[src/rtl/mac_accum_pkg.sv]
// Shared types and helpers for the saturating accumulator and its adder.
package mac_accum_pkg;

    typedef enum logic [1:0] {
        IDLE = 2'd0,
        ACC  = 2'd1,
        HOLD = 2'd2
    } state_t;

    // Largest value an unsigned w-bit register can hold, widened to 64 bits.
    function automatic logic [63:0] sat_ceiling(input int unsigned w);
        if (w >= 64)
            return '1;
        return (64'd1 << w) - 64'd1;
    endfunction

endpackage

[src/rtl/mac_accum_if.sv]
// Run control, sample stream and result handshake of the accumulator.
interface mac_accum_if #(
    parameter int BITS     = 8,
    parameter int ACC_BITS = 24,
    parameter int LEN_BITS = 8
) ();
    logic                i_start;
    logic [LEN_BITS-1:0] i_len;
    logic                i_valid;
    logic [BITS-1:0]     i_data;
    logic                o_busy;
    logic                o_valid;
    logic                i_ready;
    logic [ACC_BITS-1:0] o_res;
    logic                o_ovf;

    modport slave (
        input  i_start, i_len, i_valid, i_data, i_ready,
        output o_busy, o_valid, o_res, o_ovf
    );

    modport master (
        output i_start, i_len, i_valid, i_data, i_ready,
        input  o_busy, o_valid, o_res, o_ovf
    );
endinterface

[src/rtl/mac_accum_sat_add.sv]
// Combinational unsigned saturating adder; no state, no handshake.
module sat_add
    import mac_accum_pkg::*;
#(
    parameter int ACC_BITS = 24
) (
    input  logic [ACC_BITS-1:0] a_i,
    input  logic [ACC_BITS-1:0] b_i,
    output logic [ACC_BITS-1:0] sum_o,
    output logic                ovf_o
);
    localparam logic [ACC_BITS-1:0] SAT_MAX = ACC_BITS'(sat_ceiling(ACC_BITS));

    logic [ACC_BITS:0] full;

    assign full  = {1'b0, a_i} + {1'b0, b_i};
    assign ovf_o = full[ACC_BITS];
    assign sum_o = ovf_o ? SAT_MAX : full[ACC_BITS-1:0];
endmodule

[src/rtl/mac_accum.sv]
// Sums a programmed-length run of unsigned samples with saturation; result valid 1 cycle after
// the last sample and held in HOLD until i_ready; samples are only taken while in ACC.
module mac_accum
    import mac_accum_pkg::*;
#(
    parameter int BITS     = 8,
    parameter int ACC_BITS = 24,
    parameter int LEN_BITS = 8
) (
    input  logic        i_clk,
    input  logic        i_rst_n,
    mac_accum_if.slave  bus
);
    state_t              state_q, state_d;
    logic [ACC_BITS-1:0] sum_q, sum_d;
    logic [LEN_BITS-1:0] cnt_q, cnt_d;
    logic [LEN_BITS-1:0] len_q, len_d;
    logic                ovf_q, ovf_d;

    logic [ACC_BITS-1:0] add_sum;
    logic                add_ovf;

    sat_add #(.ACC_BITS(ACC_BITS)) u_sat_add (
        .a_i   (sum_q),
        .b_i   (ACC_BITS'(bus.i_data)),
        .sum_o (add_sum),
        .ovf_o (add_ovf)
    );

    always_ff @(posedge i_clk or negedge i_rst_n) begin
        if (!i_rst_n) begin
            state_q <= IDLE;
            sum_q   <= '0;
            cnt_q   <= '0;
            len_q   <= '0;
            ovf_q   <= 1'b0;
        end else begin
            state_q <= state_d;
            sum_q   <= sum_d;
            cnt_q   <= cnt_d;
            len_q   <= len_d;
            ovf_q   <= ovf_d;
        end
    end

    always_comb begin
        state_d = state_q;
        sum_d   = sum_q;
        cnt_d   = cnt_q;
        len_d   = len_q;
        ovf_d   = ovf_q;
        unique case (state_q)
            IDLE: begin
                if (bus.i_start) begin
                    sum_d = '0;
                    ovf_d = 1'b0;
                    if (bus.i_len != '0) begin
                        cnt_d   = '0;
                        len_d   = bus.i_len;
                        state_d = ACC;
                    end else begin
                        // Empty run: report a zero result straight away.
                        state_d = HOLD;
                    end
                end
            end
            ACC: begin
                if (bus.i_valid) begin
                    sum_d = add_sum;
                    ovf_d = ovf_q | add_ovf;
                    cnt_d = cnt_q + LEN_BITS'(1);
                    if (cnt_q == len_q - LEN_BITS'(1))
                        state_d = HOLD;
                end
            end
            HOLD: begin
                if (bus.i_ready)
                    state_d = IDLE;
            end
            default: state_d = IDLE;
        endcase
    end

    assign bus.o_busy  = (state_q != IDLE);
    assign bus.o_valid = (state_q == HOLD);
    assign bus.o_res   = sum_q;
    assign bus.o_ovf   = ovf_q;
endmodule

[src/flat_wrapper.sv]
// flat-port wrapper written by rule: the top's interface ports become plain ports
module mac_accum_flat import mac_accum_pkg::*;
#(
    parameter int BITS     = 8,
    parameter int ACC_BITS = 24,
    parameter int LEN_BITS = 8
)
  (i_clk, i_rst_n, bus_i_start, bus_i_len, bus_i_valid, bus_i_data, bus_i_ready, bus_o_busy, bus_o_valid, bus_o_res, bus_o_ovf);
  mac_accum_if #(.BITS(BITS), .ACC_BITS(ACC_BITS), .LEN_BITS(LEN_BITS)) bus_i ();
  input  logic i_clk;
  input  logic i_rst_n;
  input wire logic [$bits(bus_i.i_start)-1:0] bus_i_start;
  input wire logic [$bits(bus_i.i_len)-1:0] bus_i_len;
  input wire logic [$bits(bus_i.i_valid)-1:0] bus_i_valid;
  input wire logic [$bits(bus_i.i_data)-1:0] bus_i_data;
  input wire logic [$bits(bus_i.i_ready)-1:0] bus_i_ready;
  output wire logic [$bits(bus_i.o_busy)-1:0] bus_o_busy;
  output wire logic [$bits(bus_i.o_valid)-1:0] bus_o_valid;
  output wire logic [$bits(bus_i.o_res)-1:0] bus_o_res;
  output wire logic [$bits(bus_i.o_ovf)-1:0] bus_o_ovf;
  assign bus_i.i_start = bus_i_start;
  assign bus_i.i_len = bus_i_len;
  assign bus_i.i_valid = bus_i_valid;
  assign bus_i.i_data = bus_i_data;
  assign bus_i.i_ready = bus_i_ready;
  assign bus_o_busy = bus_i.o_busy;
  assign bus_o_valid = bus_i.o_valid;
  assign bus_o_res = bus_i.o_res;
  assign bus_o_ovf = bus_i.o_ovf;
  mac_accum #(.BITS(BITS), .ACC_BITS(ACC_BITS), .LEN_BITS(LEN_BITS)) u_core (.i_clk(i_clk), .i_rst_n(i_rst_n), .bus(bus_i));
endmodule
[config.mk]
export PLATFORM = ihp-sg13g2
export DESIGN_NAME = mac_accum_flat
export DESIGN_NICKNAME = d
export VERILOG_FILES = /design/src/rtl/mac_accum_pkg.sv /design/src/rtl/mac_accum_if.sv /design/src/rtl/mac_accum_sat_add.sv /design/src/rtl/mac_accum.sv /design/src/flat_wrapper.sv
export SDC_FILE = /design/constraint.sdc
export NUM_CORES = 1
export LEC_CHECK = 0
export BUFFER_PORTS_ARGS = -buffer_cell sg13g2_buf_2
export CORE_MARGIN = 35
export CORE_UTILIZATION = 40
export CTS_CLUSTER_DIAMETER = 60
export DETAILED_ROUTE_END_ITERATION = 12
export SYNTH_ARGS = -nofsm -noshare
export SYNTH_HDL_FRONTEND = slang
export SYNTH_SLANG_ARGS = --single-unit
[constraint.sdc]
create_clock -name i_clk -period 2.2 [get_ports i_clk]
set_clock_uncertainty 0.1 [all_clocks]
set_input_delay 0.44 -clock i_clk [delete_from_list [all_inputs] [get_ports i_clk]]
set_output_delay 0.44 -clock i_clk [all_outputs]
set_load 0.005 [all_outputs]
Word level (Yosys, flattened, before mapping)
Index checks and enable logic that the tools add are counted.
- flip-flop bits (word level): 43
- word-level logic and storage cells: 42
- input port bits: 21
- output and inout bits: 27
- reduce and logical (&&, ||, !) cells: 8
- mux-type cells: 17
- add/sub/neg operators: 3
- equal/unequal tests: 8
- bitwise operators: 1
- operators by type and width (kind ; count):
    $mux W24 ; 3
    $pmux W24 S2 ; 1
    $add A24 B8 Y25 ; 1
    $mux W8 ; 3
    $pmux W8 S2 ; 1
    $mux W2 ; 5
    $add A8 B1 Y8 const B ; 1
    $eq A8 B8 Y1 ; 1
    $reduce_and A4 Y1 ; 2
    $reduce_bool A8 Y1 ; 1
    $sub A8 B1 Y8 const B ; 1
    $ne A2 B2 Y1 const B ; 3
    $pmux W2 S3 ; 1
    $reduce_and A3 Y1 ; 2
    $ne A2 B1 Y1 const B ; 2
    $reduce_bool A2 Y1 ; 2
    $eq A2 B1 Y1 const B ; 1
    $eq A2 B2 Y1 const B ; 1
    $logic_not A2 Y1 ; 1
    $mux W1 ; 2
    $pmux W1 S2 ; 1
    $or A1 B1 Y1 ; 1

Longest topological paths before layout
Gate-level depths: netlist of the first run.
- word-level depth: 5
- mapped depth: 10
- gate-level depth less buffers: 7

Modules after synthesis
From an unflattened synthesis of the first run, not the netlist that was laid out.
- cells, all modules: 423
- area, all modules: 6020.9 sq um
- by module, submodules not included (module ; cells an instance ; instances ; area each (sq um) ; seq. area each (sq um)):
    mac_accum ; 196 ; 1 ; 3626.0 ; 2106.5
    sat_add ; 227 ; 1 ; 2395.0 ; 0.0

Worst setup path before layout of the first run
Ideal clock, no wire load.
- path type: input-to-reg
- start point: input port bus_i_data[0]
- end point: register u_core.sum_q[1] (netlist: u_core.bus.o_res[1])
- stages on the path: 8
- buffers on the path: 1
- slack: 0.349 ns
- arrival time: 1.613 ns
- cell sequence: nand3_1 > a221oi_1 > a221oi_1 > buf_4 > a21o_2 > nor3_2 > o21ai_1 > a221oi_1
- cells in the longest elaborated chain, start to end: 4
- RTL lines (what ; line ; RTL):
    from (decl) ; flat_wrapper.sv:15 ; input wire logic [$bits(bus_i.i_data)-1:0] bus_i_data;
    $add A24 B8 Y25 ; mac_accum_sat_add.sv:16 ; assign full = {1'b0, a_i} + {1'b0, b_i};
    $mux W24 ; mac_accum_sat_add.sv:18 ; assign sum_o = ovf_o ? SAT_MAX : full[ACC_BITS-1:0];
    $mux W24 ; mac_accum.sv:68 ; if (bus.i_valid) begin
    $pmux W24 S2 ; mac_accum.sv:52 ; unique case (state_q)
    to (signal assigned) ; mac_accum.sv:39 ; sum_q <= sum_d;
    to (decl) ; mac_accum.sv:15 ; logic [ACC_BITS-1:0] sum_q, sum_d;
No other way between the ends. The select of a mux whose other input is x is not followed.
A chain may end at the register's enable or synchronous reset.

Final worst setup path of the first run
- start point: input port bus_i_data[3]
- end point: register u_core.sum_q[7] (netlist: u_core.bus.o_res[7])
Same word-level chain as after synthesis.

==> impl_metrics.yaml, run 1 <==
timing:
  setup_viol: 0
  hold_violations: 0
  setup_tns_ps: 0
  rsz0062_at_grt: "no"
  whs_ps: 200
  fin_crit_ps: 1810
  worst_pin_slew_ps: 294
  fmax_mhz: 551
  drv_fanout: 0
  slew_violations: 0
  period_share_pct: 82.5
  setup_slack_ps: 386
  relSlewSlack_pct: 88.3
synthesis:
  ys_seq_area_share_pct: 41.3
  ys_types: 34
  ys_ff_latch: 43
  avgSynthCellArea_um2: 14.7
  synthCells: 346
  syn-num-nets: 367
  yosysWarnings: 1
  syn_area_mm2: 0.00509
critical_path:
  critPathKind: "input pin to register"
  crit_family: "compound AO/OA/AOI/OAI gates"
  path_cells: "buf_2 -> and2_1 -> nor4_1 -> a221oi_1 -> buf_1 -> o21ai_1 -> a21oi_1 -> o21ai_1 -> nand4_1"
  path_buf_inv: 2
  cp_slowest_stage_delay_ps: 240
  crit_required_ps: 2190
  startpoint_type: "input pin"
  crit_path_end_kind: "register"
  critPathMaxFanout: 5
  critPathArrivalTime_ps: 1800
  crit_top_cell: "o21ai_1"
  worst_path_max_delay_cell: "nor4_1"
global_route:
  grt_max_degree: 9
  antenna_found_initial: 0
  grt-ovfl-total: 0
  grt_pass1_wl_um: 17800
  track_usage_pct: 4.56
  grt_pass1_vias: 2606
power:
  switching_share_pct: 27.6
  ir_drop_uv: 2830
  combinationalPowerShare_pct: 26.5
  p_switching_mw: 0.652
  p_leak_nw: 436
  p_int_mw: 1.71
  powerDensity_mw_per_mm2: 410
  sequentialPowerShare_pct: 58.9
  p_total_mw: 2.36
  p_clk_share_pct: 14.5
drt:
  metal3WireLength_um: 4670
  wl_per_cell_um: 26.9
  firstDrtPassIters: 4
  drc: 0
  drt-metal2-wl_um: 6470
  drt_iter0_drc: 174
  wl_um: 11300
  viasPerCell: 6.43
  vias: 2709
  routed-wl-metal4_um: 176
  drtAntennaViolNets: 0
floorplan:
  die_area_mm2: 0.0334
  ios: 48
  die_h_um: 183
  core_region_area_mm2: 0.0124
  rows: 29
  taps: 0
  die-width_um: 183
  start_util_pct: 41.2
clock_tree:
  clockBufferDepth: 2
  clock_sinks: 43
  cts_tree: "done"
  hold_buffers: 0
  clkTransAtPathRegs_ps: 50
  clock_latency_ps: 230
  postCtsSetupBuffers: 0
  htree_num_levels: 3
  cts_made_buffers: 9
  cts_root_buf: "buf_4"
  cts-resized-gates: 0
layout:
  final_cell_mix: "buf_2 (47), dfrbpq_1 (43), o21ai_1 (38), nand2_1 (33), buf_1 (28)"
  drive_above_1_share_pct: 14.7
  fill_cells: 765
  diodes: 0
  final_common_cell: "buf_2"
  fin_nets: 439
  area_delta_synth_final_pct: 12.8
  utilization_pct: 46.5
place:
  port_buffers: 47
  gp_congestion: 0.504
  pre_cts_ws_ps: 154
  hpwl_um: 9030
flow_run:
  drv_cap: 0
status:
  status: "finished clean"
min_path:
  hold_class: "register to register"
==> through the flow <==
step,instances,cell area (um2)
floorplan,346,5090
global placement,407,5590
detailed placement,407,5590
CTS,421,5750
global route,421,5750
finish,421,5750
==> sequential cells by signal, summed over array words and instances (netlist names) <==
name,count
u_core.bus.o_ovf,1
u_core.bus.o_res,24
u_core.cnt_q,8
u_core.len_q,8
u_core.state_q,2
==> cell families (layout without fill, tap and decap cells) <==
group | after synthesis | after routing | synth area share [%]
buffers and inverters | 32 | 107 | 4.59
muxes | 12 | 12 | 4.27
DFF | 43 | 43 | 41.3
and+or+nand+nor | 160 | 160 | 29.0
xor gates and xnor gates | 12 | 12 | 3.42
AOI/OAI and AO/OA | 87 | 87 | 17.4
==> metal layers <==
| metal | part of all wire [%] | GRT usage [%] | up-vias |
|---|---|---|---|
| Metal5 | 0.14 | 0 | - |
| Metal1 | - | - | 1424 |
| Metal2 | 57 | 12.1 | 1234 |
| Metal4 | 1.6 | 0 | 2 |
| Metal3 | 41 | 6.69 | 49 |
==> layout make-up <==
class                           instances  area, um2  area share [%]
Sequential cell                        43       2110            36.7
Inverter                               18       98.0            1.71
Clock inverter                          5       27.2           0.474
Timing Repair Buffer                   75        630            11.0
Clock buffer                            9        131            2.27
Multi-Input combinational cell        271       2750            47.9
==> tightest hold or removal path, stage by stage, from the launching register on <==
cell      delay, ps
dfrbpq_1        180
inv_1            30
a21oi_1          50
==> cells in the mapped netlist <==
master    count  area (um2)
or2_1         3        27.2
xor2_1        4        58.1
nand4_1       9        98.0
and2_1       14         127
nor2_1       22         160
mux2_1       12         218
a21o_2        1        14.5
a22oi_1      10         108
o21ai_1      38         345
nor2b_1       7        63.5
buf_2         3        27.2
and3_1        4        50.8
a21oi_2       1        14.5
dfrbpq_1     43        2110
a21oi_1      23         209
or4_1         2        29.0
nand2b_1      8        72.6
inv_1        18        98.0
xnor2_1       8         116
or3_2         1        14.5
a21o_1        5        63.5
nor4_1        7        76.2
or3_1         5        63.5
nand3_1      21         191
buf_4         4        58.1
buf_1         7        50.8
a221oi_1      9         131
nor2_2        1        10.9
and4_1        2        29.0
nor3_1       12         109
nand3b_1      7        88.9
nand2_2       1        10.9
nand2_1      33         240
nor3_2        1        16.3
==> worst paths after layout <==
check,from,endpoint,slack (ps),depth (start not counted)
max,bus_i_data[3],u_core.bus.o_res[7],390,9
min,u_core.bus.o_ovf,u_core.bus.o_ovf,200,2
max reg2reg,u_core.bus.o_res[3],u_core.bus.o_res[7],410,8
min reg2reg,u_core.bus.o_ovf,u_core.bus.o_ovf,200,2
max in group asynchronous,i_rst_n,u_core.len_q[7],1170,3
min in group asynchronous,i_rst_n,u_core.bus.o_res[17],520,2
==> power groups by stage <==
stage / clock network, mW / logic (mW) / registers, mW
floorplan: 0 / 0.449 / 1.37
global placement: 0 / 0.611 / 1.40
detailed placement: 0 / 0.629 / 1.40
CTS: 0.353 / 0.630 / 1.39
global route: 0.380 / 0.699 / 1.41
finish: 0.343 / 0.625 / 1.39
Power figures use the tool's default switching activity.
==> run 2: changes to the inputs <==
clock period = 1.5 ns   (was 2.2 ns; I/O delays follow)
==> run 2 against run 1 <==
Compared with the run above:
- the flow now finishes with violations (negative setup slack)
- wire length is 9.8% higher
- critical endpoint is now u_core.bus.o_res[1]
- setup slack worse by 500 ps
- highest routed layer is now Metal4
- sequential share of layout area is 4.3 points lower
- sequential power is 44% higher
- register-to-register slack worse by 520 ps
- combinational power is 89% higher
- via count is 12% higher
- first-iteration DRC count is 8.0% higher
- final cell count is 19% higher
- critical path depth stayed put
==> impl_metrics.yaml, run 2 (synthesized netlist as in run 1, its figures left out) <==
status:
  status: "finished with violations"
  violations: "negative setup slack"
drt:
  drt_iter0_drc: 188
  drt-metal2-wl_um: 7170
  viasPerCell: 6.03
  routed-wl-metal4_um: 437
  metal3WireLength_um: 4840
  wl_um: 12400
  firstDrtPassIters: 4
  drtAntennaViolNets: 0
  vias: 3026
  drc: 0
  wl_per_cell_um: 24.8
timing:
  relSlewSlack_pct: 88.7
  hold_violations: 0
  setup_slack_ps: -110
  rsz0062_at_grt: "yes"
  fin_crit_ps: 1610
  slew_violations: 0
  setup_viol: 25
  whs_ps: 171
  drv_fanout: 0
  fmax_mhz: 621
  period_share_pct: 107
  worst_pin_slew_ps: 284
floorplan:
  taps: 0
  die_h_um: 183
  start_util_pct: 41.2
  die-width_um: 183
  ios: 48
  core_region_area_mm2: 0.0124
  rows: 29
  die_area_mm2: 0.0334
place:
  port_buffers: 47
  hpwl_um: 9680
  pre_cts_ws_ps: -288
  gp_congestion: 0.497
  placed_cells: 474
power:
  powerDensity_mw_per_mm2: 566
  p_switching_mw: 1.04
  p_int_mw: 2.64
  p_leak_nw: 394
  combinationalPowerShare_pct: 32.0
  p_clk_share_pct: 13.8
  switching_share_pct: 28.2
  ir_drop_uv: 5900
  sequentialPowerShare_pct: 54.2
  p_total_mw: 3.68
clock_tree:
  cts_made_buffers: 9
  cts_root_buf: "buf_4"
  cts_tree: "done"
  clkTransAtPathRegs_ps: 50
  htree_num_levels: 3
  clock_sinks: 43
  hold_buffers: 0
  clock_latency_ps: 230
  clockBufferDepth: 2
layout:
  final_cell_mix: "buf_1 (90), buf_2 (59), dfrbpq_1 (41), o21ai_1 (38), nand2_1 (32)"
  final_common_cell: "buf_1"
  fin_nets: 520
  diodes: 0
  area_delta_synth_final_pct: 27.8
  layout.cells.non_filler: 502
  fill_cells: 745
  drive_above_1_share_pct: 18.5
  largest_reg_flops: 24
critical_path:
  cp_slowest_stage_delay_ps: 210
  path_buf_inv: 2
  startpoint_type: "register"
  critPathMaxFanout: 6
  crit_path_end_kind: "register"
  path_cells: "nand3_1 -> a221oi_1 -> a221oi_1 -> buf_1 -> a21o_2 -> nor3_2 -> buf_8 -> o21ai_1 -> a221oi_1"
  regToRegSetupSlack_ps: -110
  critPathKind: "register to register"
  crit_top_cell: "a221oi_1"
  worst_path_max_delay_cell: "dfrbpq_2"
  crit_family: "compound AO/OA/AOI/OAI gates"
  crit_required_ps: 1480
  critPathArrivalTime_ps: 1580
global_route:
  grt-ovfl-total: 0
  grt_pass1_wl_um: 19300
  grt_pass1_vias: 3012
  grt_max_degree: 9
  antenna_found_initial: 0
  track_usage_pct: 4.94
min_path:
  hold_class: "input pin to register"
flow_run:
  drv_cap: 0
-- run 2: path summary, 6_finish.rpt --
kind,startpoint,end,depth (start not counted)
worst max-delay path,u_core.bus.o_res[1],u_core.bus.o_res[1],9
worst min-delay path,bus_i_len[7],u_core.len_q[7],2
worst max register to register,u_core.bus.o_res[1],u_core.bus.o_res[1],9
worst min register to register,u_core.bus.o_ovf,u_core.bus.o_ovf,2
max in group asynchronous,i_rst_n,u_core.bus.o_res[4],2
min in group asynchronous,i_rst_n,u_core.bus.o_res[22],1
-- run 2: layout make-up --
cell class | instances | area [um2] | share of cell area, %
Clock buffer | 9 | 131 | 2.01
Timing Repair Buffer | 156 | 1340 | 20.5
Clock inverter | 5 | 27.2 | 0.418
Sequential cell | 43 | 2110 | 32.4
Multi-Input combinational cell | 271 | 2810 | 43.2
Inverter | 18 | 98.0 | 1.50
-- run 2: power groups by stage --
| stage | registers [mW] | logic, mW | clock network (mW) |
|---|---|---|---|
| 2_1_floorplan | 2.00 | 0.662 | 0 |
| 3_3_place_gp | 2.01 | 1.08 | 0 |
| 3_5_place_dp | 2.02 | 1.12 | 0 |
| 4_1_cts | 2.00 | 1.15 | 0.519 |
| 5_1_grt | 2.03 | 1.32 | 0.556 |
| 6_report | 2.00 | 1.18 | 0.508 |
-- run 2: through the flow --
step / util [%] / instance area, um2 / TNS (ps)
after global routing: 52.7 / 6510 / -4950
after floorplan: - / 5150 / -3380
after global placement: 49.7 / 6140 / -4180
after detailed placement: 49.7 / 6140 / -4820
after CTS: 52.0 / 6430 / -1650
final: 52.7 / 6510 / -1680
-- run 2: what timing repair did --
action / CTS / global route
gates resized for setup: 13 / 6
cloned: 0 / 0
endpoints found under the setup margin: 25 / 27
pin swaps: 14 / 14
setup buffers: 10 / 4
-- run 2: worst reg2reg max path: cells and delay by family, from the launching register on --
| kind | cells | stage delay (ps) |
|---|---|---|
| flip-flops | 1 | 210 |
| AO/OA/AOI/OAI | 5 | 730 |
| buffers and inverters | 2 | 210 |
| AND/OR/NAND/NOR | 2 | 210 |
-- run 2: per-layer routing --
| layer | track usage, % | part of all wire [%] |
|---|---|---|
| Metal5 | 0 | 0 |
| Metal2 | 13.5 | 58 |
| Metal4 | 0 | 3.5 |
| Metal3 | 6.95 | 39 |
==> run 3: changes to the inputs <==
BUFFER_PORTS_ARGS = -buffer_cell sg13g2_buf_1   (was -buffer_cell sg13g2_buf_2)
CELL_PAD_IN_SITES_DETAIL_PLACEMENT = 2   (was default)
CELL_PAD_IN_SITES_GLOBAL_PLACEMENT = 2   (was default)
CORE_ASPECT_RATIO = 1.5   (was default)
CORE_UTILIZATION = 33   (was 40)
PLACE_DENSITY_LB_ADDON = 0.1   (was default)
==> run 3 against run 2 <==
Compared with the run above:
- the run still ends with negative setup slack unresolved
- first-iteration DRC count fell by 24%
- die area grew 14%
- power rose by 9.7%
- wire length increased by 20%
- clock power up 53%
- core utilization is 8.1 points lower
- via count is 1.8% higher
- maximum frequency down 2.0%
- setup slack worse by 33 ps
- register-to-register slack lost 30 ps
- worst hold slack better by 31 ps
- final cell count up 2.0%
- largest cell class unchanged
- largest power group unchanged
- highest routed layer unchanged
==> impl_metrics.yaml, run 3 (synthesized netlist as in run 1, its figures left out) <==
layout:
  largest_reg_flops: 24
  final_common_cell: "buf_1"
  final_cell_mix: "buf_1 (137), dfrbpq_1 (40), o21ai_1 (38), nand2_1 (31), inv_1 (23)"
  diodes: 0
  fill_cells: 1053
  drive_above_1_share_pct: 11.9
  fin_nets: 530
  area_delta_synth_final_pct: 30.7
clock_tree:
  clock_sinks: 43
  clock_latency_ps: 180
  cts_tree: "done"
  clkTransAtPathRegs_ps: 30
  htree_num_levels: 3
  cts_made_buffers: 9
  clockBufferDepth: 2
  cts_root_buf: "buf_8"
timing:
  setup_tns_ps: -1380
  setup_viol: 23
  fin_crit_ps: 1640
  slew_violations: 0
  relSlewSlack_pct: 89.9
  hold_violations: 0
  rsz0062_at_grt: "yes"
  setup_slack_ps: -143
  drv_fanout: 0
  fmax_mhz: 609
  worst_pin_slew_ps: 254
  period_share_pct: 110
  whs_ps: 202
critical_path:
  crit_required_ps: 1440
  path_buf_inv: 9
  critPathArrivalTime_ps: 1580
  regToRegSetupSlack_ps: -140
  critPathKind: "register to register"
  startpoint_type: "register"
  worst_path_max_delay_cell: "dfrbpq_2"
  critPathMaxFanout: 3
  cp_slowest_stage_delay_ps: 200
  crit_top_cell: "buf_1"
  r2r.worst_path.cells: 14
  cp.depth: 14
  crit_path_end_kind: "register"
  path_cells: "nand3_1 -> buf_1 -> buf_1 -> buf_1 -> buf_1 -> buf_1 -> buf_1 -> buf_1 -> buf_1 -> buf_2 -> a21oi_2 -> xor2_1 -> o21ai_1 -> a221oi_1"
  crit_family: "buffers and inverters"
floorplan:
  start_util_pct: 34.1
  rows: 39
  die_h_um: 222
  die-width_um: 171
  core_region_area_mm2: 0.0149
  die_area_mm2: 0.0381
  ios: 48
  taps: 0
global_route:
  track_usage_pct: 5.40
  grt_pass1_wl_um: 22900
  grt_pass1_vias: 3298
  grt-ovfl-total: 0
  antenna_found_initial: 0
  grt_max_degree: 9
min_path:
  hold_class: "register to register"
  hold_depth: 2
place:
  gp_congestion: 0.518
  hpwl_um: 12100
  pre_cts_ws_ps: -370
  port_buffers: 47
drt:
  wl_um: 14900
  drc: 0
  viasPerCell: 6.02
  wl_per_cell_um: 29.2
  vias: 3081
  drtAntennaViolNets: 0
  firstDrtPassIters: 4
  drt_iter0_drc: 142
flow_run:
  drv_cap: 0
power:
  powerDensity_mw_per_mm2: 607
  p_leak_nw: 530
  ir_drop_uv: 5120
status:
  status: "finished with violations"
  violations: "negative setup slack"
-- run 3: changes by cell type in the layout (fill, tap and decap cells not counted), sizes merged --
| cell | previous run | this run |
|---|---|---|
| buf | 165 | 175 |
-- run 3: metal layers --
| layer | global-route usage [%] | vias up | wire [um] |
|---|---|---|---|
| Metal1 | - | 1608 | - |
| Metal2 | 15.3 | 1420 | 9090 |
| Metal3 | 7.02 | 53 | 5510 |
| Metal4 | 0.176 | 0 | 336 |
| Metal5 | 0 | - | 0 |
-- run 3: path summary, 6_finish.rpt --
path / from / to
worst max-delay path: u_core.bus.o_res[0] / u_core.bus.o_res[2]
worst min-delay path: u_core.bus.o_ovf / u_core.bus.o_ovf
worst max register to register: u_core.bus.o_res[0] / u_core.bus.o_res[2]
worst min register to register: u_core.bus.o_ovf / u_core.bus.o_ovf
max in group asynchronous: i_rst_n / u_core.len_q[3]
min in group asynchronous: i_rst_n / u_core.bus.o_ovf
-- run 3: tightest hold or removal path, stage by stage (launching register included) --
cell      delay [ps]
dfrbpq_1         180
inv_1             40
a21oi_2           50
-- run 3: through the flow --
| stage | power, mW | util (%) | area, um2 | std cells |
|---|---|---|---|---|
| 2_1_floorplan | 2.66 | - | 5150 | 346 |
| 3_3_place_gp | 3.13 | 41.1 | 6140 | 478 |
| 3_5_place_dp | 3.20 | 41.1 | 6140 | 478 |
| 4_1_cts | 4.06 | 44.1 | 6580 | 506 |
| 5_1_grt | 4.30 | 44.6 | 6660 | 512 |
| 6_report | 4.04 | 44.6 | 6660 | 512 |
-- run 3: cell type report --
type	count	area, um2	share of cell area, %
inverter	18	98.0	1.47
clock buffer	9	212	3.19
sequential	43	2110	31.7
timing repair buffer	166	1380	20.7
multi-input combinational	271	2830	42.5
clock inverter	5	27.2	0.409
-- run 3: repair_timing --
item	CTS	global route
setup endpoints to repair	27	27
setup buffers	14	7
hold buffers	0	0
gates cloned	0	0
gates resized for setup	21	8
pin swaps	24	28
-- run 3: where the power goes --
part / switching, mW / internal (mW)
logic: 0.678 / 0.584
clock network: 0.326 / 0.451
registers: 0.142 / 1.86
total: 1.15 / 2.90
